<file path="src/rtl/stream_pkg.sv">
// rtl/stream_pkg.sv - shared types and width helpers for stream arbitration blocks
// Purpose: arbiter FSM state encoding and the index-width helper used by the
//          arbiter, its interface and the rotate-priority selector.
// Ports:   none (package).
package stream_pkg;

    typedef enum logic [1:0] {
        ST_IDLE   = 2'd0,
        ST_LOCKED = 2'd1,
        ST_DRAIN  = 2'd2
    } state_t;

    // A source index always occupies at least one bit, so a single-source
    // build still has a usable o_source port.
    function automatic int idx_w(input int n);
        return (n > 1) ? $clog2(n) : 1;
    endfunction

endpackage

</file>
<file path="src/rtl/packet_rr_arbiter_if.sv">
// rtl/packet_rr_arbiter_if.sv - source-side and buffer-side stream bundle for the packet arbiter
// Purpose: groups the n_inputs source streams and the single downstream stream.
// Ports:   i_stream/i_valid/i_last/i_ready (sources), o_stream/o_valid/o_last/
//          o_ready/o_source (towards the packet buffer).
// Modports: master drives the sources and downstream ready; slave is the arbiter.
interface packet_rr_arbiter_if #(
    parameter int n_inputs = 4,
    parameter int stream_w = 32
);
    import stream_pkg::*;

    localparam int iw = idx_w(n_inputs);

    logic [n_inputs*stream_w-1:0] i_stream;
    logic [n_inputs-1:0]          i_valid;
    logic [n_inputs-1:0]          i_last;
    logic [n_inputs-1:0]          i_ready;
    logic [stream_w-1:0]          o_stream;
    logic                         o_valid;
    logic                         o_last;
    logic                         o_ready;
    logic [iw-1:0]                o_source;

    modport master (
        output i_stream, i_valid, i_last, o_ready,
        input  i_ready, o_stream, o_valid, o_last, o_source
    );

    modport slave (
        input  i_stream, i_valid, i_last, o_ready,
        output i_ready, o_stream, o_valid, o_last, o_source
    );

endinterface

</file>
<file path="src/rtl/packet_rr_arbiter_rr_pick.sv">
// rtl/packet_rr_arbiter_rr_pick.sv - combinational rotate-priority selector
// Purpose: finds the first asserted request scanning ptr, ptr+1, ... with wrap
//          modulo n; works for any n, not only powers of two.
// Ports:   req (request vector), ptr (scan start, must be < n),
//          any (some request set), idx (chosen index, 0 when none).
module rr_pick #(
    parameter int n  = 4,
    parameter int iw = 2
) (
    input  logic [n-1:0]  req,
    input  logic [iw-1:0] ptr,
    output logic          any,
    output logic [iw-1:0] idx
);

    int c;

    always_comb begin
        any = 1'b0;
        idx = '0;
        c   = 0;
        for (int i = 0; i < n; i++) begin
            // Explicit wrap instead of a modulo so non-power-of-two n stays cheap.
            c = int'(ptr) + i;
            if (c >= n) begin
                c = c - n;
            end
            if (!any && req[c]) begin
                any = 1'b1;
                idx = iw'(c);
            end
        end
    end

endmodule

</file>
<file path="src/rtl/packet_rr_arbiter.sv">
// rtl/packet_rr_arbiter.sv - packet-level round-robin arbiter feeding a packet buffer
// Purpose: grants one source for a whole packet, truncates packets longer than
//          max_packet_length beats and discards their remainder.
// Ports:   clk, rst (sync active-high), bus (slave side of packet_rr_arbiter_if),
//          clear_errors (clears sticky flag), error_packet_too_long (sticky).
module packet_rr_arbiter
    import stream_pkg::*;
#(
    parameter int n_inputs          = 4,
    parameter int stream_w          = 32,
    parameter int max_packet_length = 256
) (
    input  logic               clk,
    input  logic               rst,
    packet_rr_arbiter_if.slave bus,
    input  logic               clear_errors,
    output logic               error_packet_too_long
);

    localparam int iw = idx_w(n_inputs);
    localparam int cw = $clog2(max_packet_length);

    state_t          state, state_nx;
    logic [iw-1:0]   grant, grant_nx;
    logic [iw-1:0]   rr_ptr, rr_ptr_nx;
    logic [cw-1:0]   beatcount, beatcount_nx;
    logic            err_set;

    logic            pick_any;
    logic [iw-1:0]   pick_idx;
    logic            g_valid;
    logic            g_last;
    logic            at_max;
    logic            o_hs;

    rr_pick #(
        .n  (n_inputs),
        .iw (iw)
    ) u_rr_pick (
        .req (bus.i_valid),
        .ptr (rr_ptr),
        .any (pick_any),
        .idx (pick_idx)
    );

    assign g_valid = bus.i_valid[grant];
    assign g_last  = bus.i_last[grant];
    assign at_max  = (beatcount == cw'(max_packet_length - 1));
    assign o_hs    = bus.o_valid && bus.o_ready;

    always_ff @(posedge clk) begin
        if (rst) begin
            state                 <= ST_IDLE;
            grant                 <= '0;
            rr_ptr                <= '0;
            beatcount             <= '0;
            error_packet_too_long <= 1'b0;
        end else begin
            state     <= state_nx;
            grant     <= grant_nx;
            rr_ptr    <= rr_ptr_nx;
            beatcount <= beatcount_nx;
            // A new truncation outranks a simultaneous clear.
            if (err_set) begin
                error_packet_too_long <= 1'b1;
            end else if (clear_errors) begin
                error_packet_too_long <= 1'b0;
            end
        end
    end

    always_comb begin
        state_nx     = state;
        grant_nx     = grant;
        rr_ptr_nx    = rr_ptr;
        beatcount_nx = beatcount;
        err_set      = 1'b0;
        case (state)
            ST_IDLE: begin
                if (pick_any) begin
                    grant_nx     = pick_idx;
                    rr_ptr_nx    = (pick_idx == iw'(n_inputs - 1)) ? '0 : pick_idx + 1'b1;
                    beatcount_nx = '0;
                    state_nx     = ST_LOCKED;
                end
            end
            ST_LOCKED: begin
                if (o_hs && !bus.o_last) begin
                    beatcount_nx = beatcount + 1'b1;
                end
                // A genuine last on the max beat ends the packet cleanly.
                if (o_hs && g_last) begin
                    state_nx = ST_IDLE;
                end else if (o_hs && at_max) begin
                    err_set  = 1'b1;
                    state_nx = ST_DRAIN;
                end
            end
            ST_DRAIN: begin
                if (g_valid && g_last) begin
                    state_nx = ST_IDLE;
                end
            end
            default: begin
                state_nx = ST_IDLE;
            end
        endcase
    end

    always_comb begin
        bus.i_ready  = '0;
        bus.o_valid  = 1'b0;
        bus.o_last   = 1'b0;
        bus.o_stream = bus.i_stream[int'(grant)*stream_w +: stream_w];
        bus.o_source = grant;
        case (state)
            ST_LOCKED: begin
                bus.o_valid        = g_valid;
                bus.o_last         = g_last || at_max;
                bus.i_ready[grant] = bus.o_ready;
            end
            ST_DRAIN: begin
                // Remainder of a truncated packet is swallowed without downstream.
                bus.i_ready[grant] = 1'b1;
            end
            default: begin
            end
        endcase
    end

endmodule

</file>
<file path="src/flat_wrapper.sv">
// flat-port wrapper written by rule: the top's interface ports become plain ports
module packet_rr_arbiter_flat import stream_pkg::*;
#(
    parameter int n_inputs          = 4,
    parameter int stream_w          = 32,
    parameter int max_packet_length = 256
)
  (clk, rst, clear_errors, error_packet_too_long, bus_i_stream, bus_i_valid, bus_i_last, bus_o_ready, bus_i_ready, bus_o_stream, bus_o_valid, bus_o_last, bus_o_source);
  packet_rr_arbiter_if #(.n_inputs(n_inputs), .stream_w(stream_w)) bus_i ();
  input  logic clk;
  input  logic rst;
  input  logic clear_errors;
  output logic error_packet_too_long;
  input wire logic [$bits(bus_i.i_stream)-1:0] bus_i_stream;
  input wire logic [$bits(bus_i.i_valid)-1:0] bus_i_valid;
  input wire logic [$bits(bus_i.i_last)-1:0] bus_i_last;
  input wire logic [$bits(bus_i.o_ready)-1:0] bus_o_ready;
  output wire logic [$bits(bus_i.i_ready)-1:0] bus_i_ready;
  output wire logic [$bits(bus_i.o_stream)-1:0] bus_o_stream;
  output wire logic [$bits(bus_i.o_valid)-1:0] bus_o_valid;
  output wire logic [$bits(bus_i.o_last)-1:0] bus_o_last;
  output wire logic [$bits(bus_i.o_source)-1:0] bus_o_source;
  assign bus_i.i_stream = bus_i_stream;
  assign bus_i.i_valid = bus_i_valid;
  assign bus_i.i_last = bus_i_last;
  assign bus_i.o_ready = bus_o_ready;
  assign bus_i_ready = bus_i.i_ready;
  assign bus_o_stream = bus_i.o_stream;
  assign bus_o_valid = bus_i.o_valid;
  assign bus_o_last = bus_i.o_last;
  assign bus_o_source = bus_i.o_source;
  packet_rr_arbiter #(.n_inputs(n_inputs), .stream_w(stream_w), .max_packet_length(max_packet_length)) u_core (.clk(clk), .rst(rst), .bus(bus_i), .clear_errors(clear_errors), .error_packet_too_long(error_packet_too_long));
endmodule
</file>
<file path="config.mk">
export PLATFORM = asap7
export DESIGN_NAME = packet_rr_arbiter_flat
export DESIGN_NICKNAME = d
export VERILOG_FILES = /design/src/rtl/stream_pkg.sv /design/src/rtl/packet_rr_arbiter_if.sv /design/src/rtl/packet_rr_arbiter_rr_pick.sv /design/src/rtl/packet_rr_arbiter.sv /design/src/flat_wrapper.sv
export SDC_FILE = /design/constraint.sdc
export NUM_CORES = 1
export LEC_CHECK = 0
export ABC_AREA = 1
export ABC_CLOCK_PERIOD_IN_PS = 480
export BUFFER_PORTS_ARGS = -buffer_cell BUFx3_ASAP7_75t_R
export CORE_MARGIN = 2.5
export CORE_UTILIZATION = 40
export CORNER = WC
export DETAILED_ROUTE_END_ITERATION = 6
export PLACE_DENSITY = 0.8
export REMOVE_ABC_BUFFERS = 1
export SLEW_MARGIN = 20
export SYNTH_ARGS = -nofsm -noshare
export SYNTH_HDL_FRONTEND = slang
export SYNTH_HIERARCHICAL = 1
export SYNTH_MINIMUM_KEEP_SIZE = 0
export SYNTH_SLANG_ARGS = --single-unit
</file>
<file path="constraint.sdc">
# times in ps, capacitances in fF
create_clock -name clk -period 480 [get_ports clk]
set_input_delay 72 -clock clk [delete_from_list [all_inputs] [get_ports clk]]
set_output_delay 72 -clock clk [all_outputs]
set_load 5 [all_outputs]
</file>
# == Word level (Yosys, flattened, before mapping) ==
# Cells that the tools add are included.
# classes
eq_ne,8
magnitude_cmp,10
n_bitwise,1
addsub,9
shift,1
reduce_logical,20
muxes,47
# op_table
op,n
$lt A32 B4 Y1 const B,4
$mux W32,4
$shiftx A128 B8 Y32,1
$mux W1,22
$mux W2,9
$mux W8,2
$pmux W8 S2,1
$bmux W1 S2,6
$sub A3 B3 Y4 const B,3
$ge A3 B3 Y1 const B,3
$logic_and A1 B1 Y1,9
$add A8 B1 Y8 const B,1
$eq A8 B8 Y1 const B,1
$pmux W4 S2,1
$add A2 B2 Y3 const B,2
$ne A2 B1 Y1 const B,3
$pmux W2 S3,1
$reduce_and A3 Y1,2
$and A4 B4 Y4,1
$eq A2 B2 Y1 const B,2
$logic_not A1 Y1,4
$reduce_bool A2 Y1,2
$sub A2 B3 Y4 const B,1
$add A2 B1 Y3 const B,1
10 further kinds,10
# word_totals
out_inout_bits,41
ff_bits,15
elab_cells,101
in_bits,140

# == Logic depth before layout (Yosys ltp) ==
# Gate-level depths: netlist (run 1).
# logic_depth
ltp_word,17
depth_mapped,13
ltp_nobuf,11

# == Cells and area by module ==
# Netlist (run 1), hierarchy kept.
# modules_own_cells
module,cells_each,seq_area_each_um2,instances,area_per_inst_um2
packet_rr_arbiter,226,4.374,1,26.754
rr_pick,57,0.000,1,5.817

# == Worst setup path before layout (run 1) ==
# OpenSTA, ideal clock, no wires.
# synth_path
kind,register to register
start,reg u_core.rr_ptr[0]
end,reg u_core.beatcount[7]
period_less_slack_ps,492.3
path_slack_ps,-12.3
arrival_ps,462.3
path_stages_with_launch,13
path_cell_list,DFFHQNx1 > INVx1 > BUFx6f > BUFx12f > NAND2x2 > NAND2x1 > NOR2x2 > NAND2x1 > AND3x1 > AOI21x1 > NOR2x2 > NAND2x1 > AOI21x1
# synth_via
elab_chain_cells,17
word_cells_on_any_way,39
classes_between,7 x add/sub; 4 x order compare; 1 x eq/ne; 20 x mux; 7 x reduce/logical
# synth_rtl
element,line,source
from (decl),packet_rr_arbiter.sv:25,"logic [iw-1:0] rr_ptr, rr_ptr_nx;"
from (signal assigned),packet_rr_arbiter.sv:61,rr_ptr <= rr_ptr_nx;
branches (longest 14 deep; another with $sub A3 B3 Y4),-,
$mux W1 (*),packet_rr_arbiter_rr_pick.sv:28,if (!any && req[c]) begin
named net u_core.pick_any,packet_rr_arbiter.sv:29,logic pick_any;
$ne A2 B1 Y1 (no line) (*),-,
$reduce_and A3 Y1 (no line) (*),-,
to (signal assigned),packet_rr_arbiter.sv:62,beatcount <= beatcount_nx;
to (decl),packet_rr_arbiter.sv:26,"logic [cw-1:0] beatcount, beatcount_nx;"
# Mark *: on every way through the listed nets, which the timed path passes. The select of a mux whose other input is x is not followed.
# A chain may end at the register's enable or synchronous reset.

# == Worst setup path after layout (run 1) ==
# layout_path
start,"reg u_core.grant[1], in the netlist u_core/bus.o_source[1]"
end,out bus_o_stream[27]
# layout_via
elab_chain_cells,1
# layout_rtl
element,line,source
from (decl),packet_rr_arbiter.sv:24,"logic [iw-1:0] grant, grant_nx;"
from (signal assigned),packet_rr_arbiter.sv:60,grant <= grant_nx;
$shiftx A128 B8 Y32,packet_rr_arbiter.sv:114,bus.o_stream = bus.i_stream[int'(grant)*stream_w +: stream_w];
to (decl),flat_wrapper.sv:19,output wire logic [$bits(bus_i.o_stream)-1:0] bus_o_stream;
# Every way passes these cells.

==> Implementation_results.wiki, run 1 <==
{| class="wikitable"
! Metric !! Value
|-
| Required time of the critical path || 408 ps
|-
| Number of primary I/O pins || 181
|-
| Die area || 197 um^2
|-
| Commonest cells after routing, fill and taps aside || 182 x BUFx3_ASAP7_75t_R, 41 x NAND2x1_ASAP7_75t_R, 32 x AO221x1_ASAP7_75t_R, 30 x AOI21x1_ASAP7_75t_R, 29 x AO22x1_ASAP7_75t_R
|-
| Number of diodes added for antenna fixing || 0
|-
| First-pass iteration count of the detailed router || 4
|-
| Final GP Congestion || 0.532
|-
| Final critical path time including I/O delays and setup || 478 ps
|-
| Number of buffers added by the clock tree synthesis step || 3
|-
| DRC violation count after routing || 0
|-
| Area Overhead vs Synth || 57.2%
|-
| Slew at the pin closest to its max-slew limit || 100 ps
|-
| Vias in the first global route || 3215
|-
| Slowest-stage cell, CP || DFFHQNx2_ASAP7_75t_R
|-
| Hold-fix buffer count after cts || 0
|-
| Worst slew margin relative to its limit || 0.687
|-
| Post-synthesis average cell area || 0.115 um^2
|-
| Floorplan row count || 32
|-
| Post-DR wirelength/cell || 2.79 um
|-
| Critical Path AT || 406 ps
|-
| Peak supply drop || 2.45 mV
|-
| Worst setup skew after layout || 7.15 ps
|-
| Cell family with the largest share of critical-path delay || flip-flops
|-
| Achievable Freq || 2.09 GHz
|-
| RSZ-0062 raised after global routing || true
|-
| Global-route wire length before repair || 2030 um
|-
| Yosys synthesis warning count || 34
|-
| Drt initial violations || 111
|-
| CTS max path bufs || 2
|-
| Type of origin of the critical path || register
|-
| Cell at the root of the clock tree || BUFx2_ASAP7_75t_R
|-
| Fillers || 418
|-
| Register bit count reported by yosys || 15
|-
| Type of element capturing the critical path || output pin
|-
| Run status || finished, final reports clean
|-
| Final number of hold-violating endpoints || 0
|-
| List of cells traversed by the critical path || NOR2x1, BUFx6f, AO22x1, AO221x1, BUFx3
|-
| Via count || 3607
|-
| Die outline width || 14.0 um
|-
| Fraction of final layout cells with drive strength greater than 1 || 0.517
|-
| Type of the tightest min-delay check || in2reg
|-
| Area occupied by registers || 4.39 um^2
|-
| Post-route setup slack || 2.35 ps
|-
| Post-route ant nets || 0
|-
| Post-synth ARST share || 0
|-
| Worst Setup Slack post-DPL || 9.36 ps
|-
| Total placed cells including tap cells || 521
|-
| Top area cells in the synthesized netlist || AO221x1_ASAP7_75t_R 14%, DFFHQNx1_ASAP7_75t_R 13%, AO22x1_ASAP7_75t_R 13%
|-
| Clock transition at the register clock pins on the worst setup and hold paths after CTS || 48 ps
|-
| Buffers and inverters on the worst path || 2
|-
| Vertical extent of the die || 14.0 um
|-
| Final net count || 611
|-
| Total global-route track usage || 0.0836
|-
| Cell taking the most area after synthesis || AO221x1_ASAP7_75t_R
|-
| Prevailing post-synth register cell || DFFHQNx1_ASAP7_75t_R
|-
| Yosys top cell area share || 0.143
|-
| H-tree depth reported by CTS || 1
|-
| Count of cell types in the netlist || 28
|-
| Initial standard-cell utilization of the core || 0.421
|-
| Congestion Overflow GR || 0
|-
| Longest individual stage delay on the worst path || 121 ps
|-
| Areal power density over the cells || 9100 nW/um^2
|-
| Post-DR vias/cell || 6.75
|-
| Worst-Skew Late Latency || 66 ps
|-
| Number of pins with negative max-slew slack in the final report || 0
|-
| Number of maximum-capacitance violations || 0
|-
| Number of non-filler instances in the completed layout || 534
|-
| Port buffer count || 180
|-
| Clk sinks || 15
|-
| Class of the most critical setup path || reg2out
|-
| Part of the cycle the worst path needs || 0.995
|-
| Gate Count Post-Synth || 283
|-
| Most common cell after layout, fill and taps aside || BUFx3_ASAP7_75t_R
|-
| Pin count of the biggest net entering global routing || 34
|-
| Clock tree from TritonCTS || done
|-
| Standard cell core area || 77.4 um^2
|-
| Hpwl dp || 1280 um
|-
| Cell leakage power || 0.643 uW
|-
| Area used by multi-input combinational logic || 24.8 um^2
|-
| Combined area of all synthesized cells || 32.6 um^2
|-
| Final setup viols || 0
|-
| Core occupancy in the finished layout || 0.661
|-
| WL final || 1490 um
|-
| Share of synthesized area occupied by flip-flops and latches || 0.134
|-
| Max FO, Critical Path || 33
|}
## worst reg2reg max path, stage delays in order (launching register included)
cell	delay [ps]
DFFHQNx1_ASAP7_75t_R	81
INVx1_ASAP7_75t_R	34
BUFx3_ASAP7_75t_R	50
NAND2x2_ASAP7_75t_R	25
NAND2x2_ASAP7_75t_R	28
NOR2x2_ASAP7_75t_R	25
NAND2x1_ASAP7_75t_R	22
AND3x1_ASAP7_75t_R	45
BUFx2_ASAP7_75t_R	42
INVx1_ASAP7_75t_R	18
OR2x2_ASAP7_75t_R	41
OA211x2_ASAP7_75t_R	54
## per-stage QoR
stage / total power (uW) / instance area [um^2] / setup TNS, ps / hold slack (ps)
after global routing: 485 / 51.2 / -163 / 29.5
after CTS: 458 / 50.3 / 0 / 33.8
after floorplan: 300 / 30.4 / -2617 / 63.3
after detailed placement: 428 / 49.3 / 0 / 80.4
after global placement: 426 / 49.3 / 0 / 77.8
final: 466 / 51.2 / 0 / 33.3
## area by class of cell
| class | instances | area share |
|---|---|---|
| multi-input combinational | 215 | 0.484 |
| timing repair buffer | 204 | 0.355 |
| sequential | 15 | 0.0857 |
| tap | 64 | 0.0365 |
| inverter | 32 | 0.0296 |
| clock buffer | 4 | 0.00826 |
## metal layers
metal,GRT usage,routed length [um]
M7,0,0
M2,0.169,511
M4,0.0812,327
M5,0.0298,91
M6,0,0
M3,0.136,558
## path summary, 6_finish.rpt
path	start	to	slack, ps	depth (start not counted)
worst max-delay path	u_core/bus.o_source[1]$_SDFFE_PP0P_	bus_o_stream[27]	2	5
worst min-delay path	clear_errors	u_core/error_packet_too_long$_SDFFE_PP0P_	33	3
worst max register to register	u_core/rr_ptr[0]$_SDFFE_PP0P_	u_core/bus.o_source[0]$_SDFFE_PP0P_	18	11
worst min register to register	u_core/beatcount[7]$_SDFFE_PP0P_	u_core/beatcount[7]$_SDFFE_PP0P_	80	1
## power breakdown
part | switching, uW | internal, uW | total (uW)
sequential | 4.68 | 37.2 | 42.0
combinational | 229 | 172 | 402
clock | 10.0 | 11.8 | 21.9
## sequential cells by signal, indices dropped and copies added, names as in the netlist
name	flops
u_core/state	2
u_core/error_packet_too_long	1
u_core/rr_ptr	2
u_core/beatcount	8
u_core/bus.o_source	2
## cell usage after synthesis (3+ instances only)
| cell | n |
|---|---|
| NAND2x2_ASAP7_75t_R | 5 |
| BUFx2_ASAP7_75t_R | 15 |
| AO22x1_ASAP7_75t_R | 32 |
| INVx1_ASAP7_75t_R | 27 |
| DFFHQNx1_ASAP7_75t_R | 15 |
| NOR2x1_ASAP7_75t_R | 28 |
| BUFx6f_ASAP7_75t_R | 3 |
| NOR2x2_ASAP7_75t_R | 3 |
| AOI21x1_ASAP7_75t_R | 30 |
| INVx2_ASAP7_75t_R | 3 |
| NAND2x1_ASAP7_75t_R | 41 |
| NAND3x1_ASAP7_75t_R | 5 |
| OAI21x1_ASAP7_75t_R | 13 |
| AO221x1_ASAP7_75t_R | 32 |
| AO21x1_ASAP7_75t_R | 5 |
| OA21x2_ASAP7_75t_R | 3 |
| AND2x2_ASAP7_75t_R | 5 |
## cell families (layout without fill, tap and decap cells)
group / count (synthesis) / in the layout / synth area share
AOI/OAI and AO/OA: 117 / 117 / 0.456
and+or+nand+nor: 95 / 95 / 0.283
buffers and inverters: 53 / 240 / 0.112
DFF: 15 / 15 / 0.134
xor gates and xnor gates: 3 / 3 / 0.0148
## repair_timing
action	4_1_cts	5_1_grt
setup buffers	5	3
gates cloned	0	2
pin swaps	0	3
setup endpoints to repair	33	38
resized for setup	10	16
(Power assumes the default switching activity.)
==> run 2: changes to the inputs <==
- MAX_ROUTING_LAYER: default -> M5
==> Implementation_results.wiki, run 2 (synthesized netlist as in run 1, its figures left out) <==
{| class="wikitable"
! Metric !! Value
|-
| Run status || finished, final reports clean
|-
| Number of diodes added for antenna fixing || 0 (unchanged)
|-
| Critical Path AT || 401 ps (-5 ps)
|-
| Worst setup skew after layout || 6.11 ps (-1.03 ps)
|-
| Vias in the first global route || 3241 (+0.81%)
|-
| Vertical extent of the die || 14.0 um (unchanged)
|-
| Worst-Skew Late Latency || 64 ps (-2 ps)
|-
| RSZ-0062 raised after global routing || true
|-
| Floorplan row count || 32 (unchanged)
|-
| Congestion Overflow GR || 0 (unchanged)
|-
| Cell family with the largest share of critical-path delay || buffers and inverters
|-
| Length in cells of the worst reg-to-reg path || 10 (-1)
|-
| First-pass iteration count of the detailed router || 6 (+2)
|-
| Flop2flop setup slack || 20 ps (+2 ps)
|-
| Clock tree from TritonCTS || done
|-
| Type of origin of the critical path || register
|-
| Longest individual stage delay on the worst path || 110 ps (-11 ps)
|-
| Final number of hold-violating endpoints || 0 (unchanged)
|-
| Peak supply drop || 3.18 mV (+30%)
|-
| Port buffer count || 180 (unchanged)
|-
| Fillers || 451 (+7.9%)
|-
| Hold-fix buffer count after cts || 0 (unchanged)
|-
| Final net count || 615 (+0.65%)
|-
| Post-DR vias/cell || 6.83 (+1.1%)
|-
| Library cell appearing most often on the critical path || BUFx6f_ASAP7_75t_R
|-
| Pin count of the biggest net entering global routing || 34 (unchanged)
|-
| Commonest cells after routing, fill and taps aside || 182 x BUFx3_ASAP7_75t_R, 41 x NAND2x1_ASAP7_75t_R, 32 x AO221x1_ASAP7_75t_R, 30 x AOI21x1_ASAP7_75t_R, 29 x AO22x1_ASAP7_75t_R
|-
| Clk sinks || 15 (unchanged)
|-
| Worst slew margin relative to its limit || 0.682 (-0.00482)
|-
| Total global-route track usage || 0.110 (+0.0265)
|-
| Post-DR wirelength/cell || 2.83 um (+1.4%)
|-
| WL final || 1520 um (+2.1%)
|-
| Final critical path time including I/O delays and setup || 473 ps (-4.94 ps)
|-
| CP Depth || 6 (+1)
|-
| Final GP Congestion || 0.579 (+8.9%)
|-
| Startpoint of the worst-slack reg-to-reg timing path || u_core/rr_ptr[0]$_SDFFE_PP0P_
|-
| Number of maximum-capacitance violations || 0 (unchanged)
|-
| Number of primary I/O pins || 181 (unchanged)
|-
| Endpoint of the most critical setup path || bus_o_stream[10]
|-
| Via count || 3673 (+1.8%)
|-
| Areal power density over the cells || 9120 nW/um^2 (+0.26%)
|-
| Die area || 197 um^2 (unchanged)
|-
| Part of the cycle the worst path needs || 0.985 (-0.0103)
|-
| DR WL M4 || 279 um (-15%)
|-
| Initial standard-cell utilization of the core || 0.421 (unchanged)
|-
| Achievable Freq || 2.12 GHz (+1.0%)
|-
| CTS max path bufs || 2 (unchanged)
|-
| DRC violation count after routing || 0 (unchanged)
|-
| Hpwl dp || 1280 um (+0.10%)
|-
| Slew at the pin closest to its max-slew limit || 102 ps (+1.54 ps)
|-
| Final setup viols || 0 (unchanged)
|-
| Aggregate negative setup slack || 0 ps (unchanged)
|-
| Cell at the root of the clock tree || BUFx2_ASAP7_75t_R
|-
| Type of the tightest min-delay check || in2reg
|-
| Max FO, Critical Path || 16 (-52%)
|-
| Core occupancy in the finished layout || 0.667 (+0.00640)
|-
| Total routed wire length on the M2 layer || 558 um (+9.2%)
|-
| Drt initial violations || 111 (unchanged)
|-
| Slowest-stage cell, CP || DFFHQNx2_ASAP7_75t_R
|-
| Class of the most critical setup path || reg2out
|-
| Area Overhead vs Synth || 58.7%
|-
| Most common cell after layout, fill and taps aside || BUFx3_ASAP7_75t_R
|-
| List of cells traversed by the critical path || BUFx6f, NOR2x2, BUFx6f, AO22x1, AO221x1, BUFx3
|-
| Largest register by flop count || u_core/beatcount
|-
| Post-route ant nets || 0 (unchanged)
|-
| Fraction of final layout cells with drive strength greater than 1 || 0.519 (+0.00197)
|-
| Total placed cells including tap cells || 521 (unchanged)
|-
| WL M3 || 612 um (+9.7%)
|-
| Crit path launch || u_core/bus.o_source[1]$_SDFFE_PP0P_
|-
| Worst Hold Launch || clear_errors
|-
| Type of element capturing the critical path || output pin
|-
| Clock transition at the register clock pins on the worst setup and hold paths after CTS || 44 ps (-4 ps)
|-
| Standard cell core area || 77.4 um^2 (unchanged)
|-
| Flip-flop count of the largest register after layout || 8 (unchanged)
|-
| Buffers and inverters on the worst path || 3 (+1)
|-
| H-tree depth reported by CTS || 1 (unchanged)
|-
| Number of buffers added by the clock tree synthesis step || 3 (unchanged)
|-
| Global-route wire length before repair || 2060 um (+1.6%)
|-
| Required time of the critical path || 408 ps (about the same)
|-
| Worst reg2reg endpoint || u_core/rr_ptr[1]$_SDFFE_PP0P_
|-
| Number of pins with negative max-slew slack in the final report || 0 (unchanged)
|-
| Die outline width || 14.0 um (unchanged)
|-
| Number of non-filler instances in the completed layout || 538 (+0.75%)
|-
| Cell leakage power || 0.656 uW (+2.0%)
|}
run 2: changes by cell type in the layout (fill, tap and decap cells not counted), sizes merged:
| cell | change |
|---|---|
| AND2 | +1 |
| BUF | +2 |
| NOR2 | +1 |
run 2: worst min path at each step:
| stage | to | slack (ps) | depth (start not counted) |
|---|---|---|---|
| floorplan | u_core/beatcount[0]$_SDFFE_PP0P_ | 63 | 1 |
| global placement | u_core/beatcount[7]$_SDFFE_PP0P_ | 78 | 1 |
| detailed placement | u_core/beatcount[7]$_SDFFE_PP0P_ | 79 | 1 |
| CTS | u_core/error_packet_too_long$_SDFFE_PP0P_ | 36 | 3 |
| global route | u_core/error_packet_too_long$_SDFFE_PP0P_ | 33 | 3 |
| finish | u_core/error_packet_too_long$_SDFFE_PP0P_ | 35 | 3 |
run 2: area by class of cell:
cell class,count,area [um^2],share of cell area
inverters,32,1.50,0.0291
well taps,64,1.87,0.0361
clock buffers,4,0.292,0.00564
repair buffers,206,18.6,0.360
flip-flops and latches,15,4.39,0.0849
multi-input cells,217,25.0,0.484
run 2: power by group:
part | internal, uW | switching, uW
Clock | 6.59 | 9.36
Combinational | 180 | 234
Sequential | 37.3 | 4.05
Total | 224 | 247
run 2: repair_timing:
action,CTS,global route
resized for setup,9,21
endpoints found under the setup margin,33,38
pin swaps,0,3
gates cloned,0,6
setup buffers,5,2
hold endpoints to repair,0,0
run 2: layer usage:
layer	up-vias	part of all wire	track usage
M5	0	0.047	0.0205
M4	52	0.18	0.0647
M1	1405	-	-
M2	1921	0.37	0.182
M7	-	0	-
M3	295	0.40	0.149
M6	0	0	-
run 2: worst register-to-register path, stage by stage, from the launching register on:
cell and delay (ps):
DFFHQNx1_ASAP7_75t_R 80, INVx1_ASAP7_75t_R 37, BUFx3_ASAP7_75t_R 56, XNOR2x2_ASAP7_75t_R 70, NAND2x1_ASAP7_75t_R 34, NAND2x1_ASAP7_75t_R 29, NAND3x1_ASAP7_75t_R 28, NAND3x1_ASAP7_75t_R 20
AND2x2_ASAP7_75t_R 37, NAND2x1_ASAP7_75t_R 15, OA211x2_ASAP7_75t_R 39
run 2: per-stage QoR:
stage               hold slack, ps  total power, uW  setup WS [ps]  instance area, um^2
CTS                           35.6              453           1.06                 50.2
detailed placement            79.2              428           8.77                 49.3
global route                  33.3              491          -3.53                 51.7
finish                        35.4              471           7.29                 51.7
floorplan                     63.3              300           -113                 30.4
global placement              77.8              426           17.5                 49.3
==> run 3: changes to the inputs <==
- GPL_TIMING_DRIVEN: default -> 0
==> Implementation_results.wiki, run 3 (synthesized netlist as in run 1, its figures left out) <==
{| class="wikitable"
! Metric !! Value
|-
| M2 track demand over resource || 0.188 (+0.00596)
|-
| Hpwl dp || 1300 um (+1.4%)
|-
| Commonest cells after routing, fill and taps aside || 180 x BUFx3_ASAP7_75t_R, 41 x NAND2x1_ASAP7_75t_R, 32 x AO221x1_ASAP7_75t_R, 30 x AOI21x1_ASAP7_75t_R, 27 x AO22x1_ASAP7_75t_R
|-
| Drt initial violations || 57 (-49%)
|-
| Buffers and inverters on the worst path || 5 (+2)
|-
| Class of the most critical setup path || reg2out
|-
| Worst setup skew after layout || 4.41 ps (-1.70 ps)
|-
| Congestion Overflow GR || 0 (unchanged)
|-
| Number of diodes added for antenna fixing || 0 (unchanged)
|-
| CTS max path bufs || 2 (unchanged)
|-
| Part of the cycle the worst path needs || 1.03 (+0.0473)
|-
| RSZ-0062 raised after global routing || true
|-
| M4 Use GR || 0.0663 (+0.00161)
|-
| Cell family with the largest share of critical-path delay || buffers and inverters
|-
| Standard cell core area || 77.4 um^2 (unchanged)
|-
| Critical Path AT || 423 ps (+23 ps)
|-
| Run status || finished with violations
|-
| Die area || 197 um^2 (unchanged)
|-
| Worst hold path cell count || 3 (unchanged)
|-
| Slew at the pin closest to its max-slew limit || 106 ps (+4.44 ps)
|-
| Cell at the root of the clock tree || BUFx2_ASAP7_75t_R
|-
| Fraction of final layout cells with drive strength greater than 1 || 0.543 (+0.0244)
|-
| Flip-flop count of the largest register after layout || 8 (unchanged)
|-
| Total global-route track usage || 0.116 (+0.00555)
|-
| Final GP Congestion || 0.567 (-2.2%)
|-
| Violations in the final reports || negative setup slack
|-
| Largest register by flop count || u_core/beatcount
|-
| Clock transition at the register clock pins on the worst setup and hold paths after CTS || 42 ps (-2 ps)
|-
| Area Overhead vs Synth || 64.0%
|-
| Slowest-stage cell, CP || DFFHQNx2_ASAP7_75t_R
|-
| Worst slew margin relative to its limit || 0.669 (-0.0139)
|-
| Floorplan row count || 32 (unchanged)
|-
| Cell leakage power || 0.719 uW (+9.7%)
|-
| Hold-fix buffer count after cts || 0 (unchanged)
|-
| Global-route wire length before repair || 2140 um (+3.7%)
|-
| DRC violation count after routing || 0 (unchanged)
|-
| Post-route ant nets || 0 (unchanged)
|-
| CP Depth || 8 (+2)
|-
| Vias in the first global route || 3394 (+4.7%)
|-
| Post-layout total power || 496 uW (+5.2%)
|-
| Number of pins with negative max-slew slack in the final report || 0 (unchanged)
|-
| Longest individual stage delay on the worst path || 106 ps (-4 ps)
|-
| Max FO, Critical Path || 8 (-8)
|-
| Via count || 3687 (+0.38%)
|-
| Clk sinks || 15 (unchanged)
|-
| Worst Setup Slack post-DPL || -104 ps (-113 ps)
|-
| List of cells traversed by the critical path || BUFx6f, INVx4, NOR2x2, BUFx6f, BUFx12f, AO22x2, AO221x1, BUFx3
|-
| Final net count || 625 (+1.6%)
|-
| Library cell appearing most often on the critical path || BUFx6f_ASAP7_75t_R
|-
| WL final || 1550 um (+2.1%)
|-
| Required time of the critical path || 408 ps (about the same)
|-
| Clock tree from TritonCTS || done
|-
| Total placed cells including tap cells || 513 (-1.5%)
|-
| Vertical extent of the die || 14.0 um (unchanged)
|-
| Final number of hold-violating endpoints || 0 (unchanged)
|-
| Number of primary I/O pins || 181 (unchanged)
|-
| Port buffer count || 180 (unchanged)
|-
| Post-DR vias/cell || 6.73 (-1.5%)
|-
| First-pass iteration count of the detailed router || 3 (-3)
|-
| Final setup viols || 24 (+24)
|-
| Core occupancy in the finished layout || 0.690 (+0.0224)
|-
| Most common cell after layout, fill and taps aside || BUFx3_ASAP7_75t_R
|-
| H-tree depth reported by CTS || 1 (unchanged)
|-
| Type of the tightest min-delay check || in2reg
|-
| Type of origin of the critical path || register
|-
| Type of element capturing the critical path || output pin
|-
| Flop2flop setup slack || 15 ps (-5 ps)
|-
| Busiest metal layer after global routing || M2
|-
| Die outline width || 14.0 um (unchanged)
|-
| Peak supply drop || 3.47 mV (+9.0%)
|-
| Achievable Freq || 2.02 GHz (-4.6%)
|-
| Number of buffers added by the clock tree synthesis step || 3 (unchanged)
|-
| Global routing usage on M3 || 0.158 (+0.00916)
|-
| Worst-Skew Late Latency || 65 ps (about the same)
|-
| Number of maximum-capacitance violations || 0 (unchanged)
|-
| Initial standard-cell utilization of the core || 0.421 (unchanged)
|-
| Post-DR wirelength/cell || 2.83 um (+0.24%)
|-
| Final critical path time including I/O delays and setup || 495 ps (+22.7 ps)
|-
| Pin count of the biggest net entering global routing || 18 (-47%)
|-
| Areal power density over the cells || 9290 nW/um^2 (+1.8%)
|-
| Number of non-filler instances in the completed layout || 548 (+1.9%)
|-
| Length in cells of the worst reg-to-reg path || 11 (+1)
|-
| Post-route setup slack || -15.4 ps (-22.7 ps)
|}
## run 3: cell types whose count changed in the layout (fill, tap and decap cells not counted), sizes merged
cell,delta
NOR2,-1
BUF,+11
## run 3: through the flow
step                setup TNS [ps]  area (um^2)  hold slack (ps)
finish                        -241         53.4             36.0
global route                  -664         53.4             32.1
CTS                           -146         52.2             35.5
detailed placement           -2685         48.9             79.8
global placement             -4735         48.0             77.9
floorplan                    -2617         30.4             63.3
## run 3: final timing paths
kind / to / from
setup / recovery: bus_o_stream[17] / u_core/bus.o_source[0]$_SDFFE_PP0P_
hold / removal: u_core/error_packet_too_long$_SDFFE_PP0P_ / clear_errors
setup reg to reg: u_core/beatcount[4]$_SDFFE_PP0P_ / u_core/bus.o_source[0]$_SDFFE_PP0P_
hold reg to reg: u_core/beatcount[7]$_SDFFE_PP0P_ / u_core/beatcount[7]$_SDFFE_PP0P_
## run 3: worst register-to-register path: stages (launching register included)
cell                  delay, ps
DFFHQNx2_ASAP7_75t_R        106
BUFx6f_ASAP7_75t_R           36
INVx4_ASAP7_75t_R            12
BUFx2_ASAP7_75t_R            43
NAND2x1_ASAP7_75t_R          22
AOI21x1_ASAP7_75t_R          23
NOR2x1_ASAP7_75t_R           28
AOI21x1_ASAP7_75t_R          30
BUFx2_ASAP7_75t_R            45
BUFx2_ASAP7_75t_R            56
OAI21x1_ASAP7_75t_R          26
AOI21x1_ASAP7_75t_R          18
## run 3: per-layer routing
| metal | up-vias | wire length [um] |
|---|---|---|
| M5 | 0 | 80 |
| M6 | 0 | 0 |
| M4 | 53 | 278 |
| M1 | 1424 | - |
| M7 | - | 0 |
| M3 | 315 | 617 |
| M2 | 1895 | 576 |
## run 3: repair_timing
item	4_1_cts	5_1_grt
gates resized for setup	26	18
endpoints found under the setup margin	48	45
cloned	2	0
setup buffers	21	8
pin swaps	17	10
## run 3: cell type report
cell class / instances / area (um^2)
clock buffers: 4 / 0.292
multi-input cells: 216 / 25.2
flip-flops and latches: 15 / 4.40
inverters: 32 / 1.57
fillers: 428 / 24.0
well taps: 64 / 1.87
repair buffers: 217 / 20.1
## run 3: report_power, final
group	switching, uW	internal [uW]
logic	241	197
registers	3.77	37.5
clock network	9.43	6.59
total	254	241
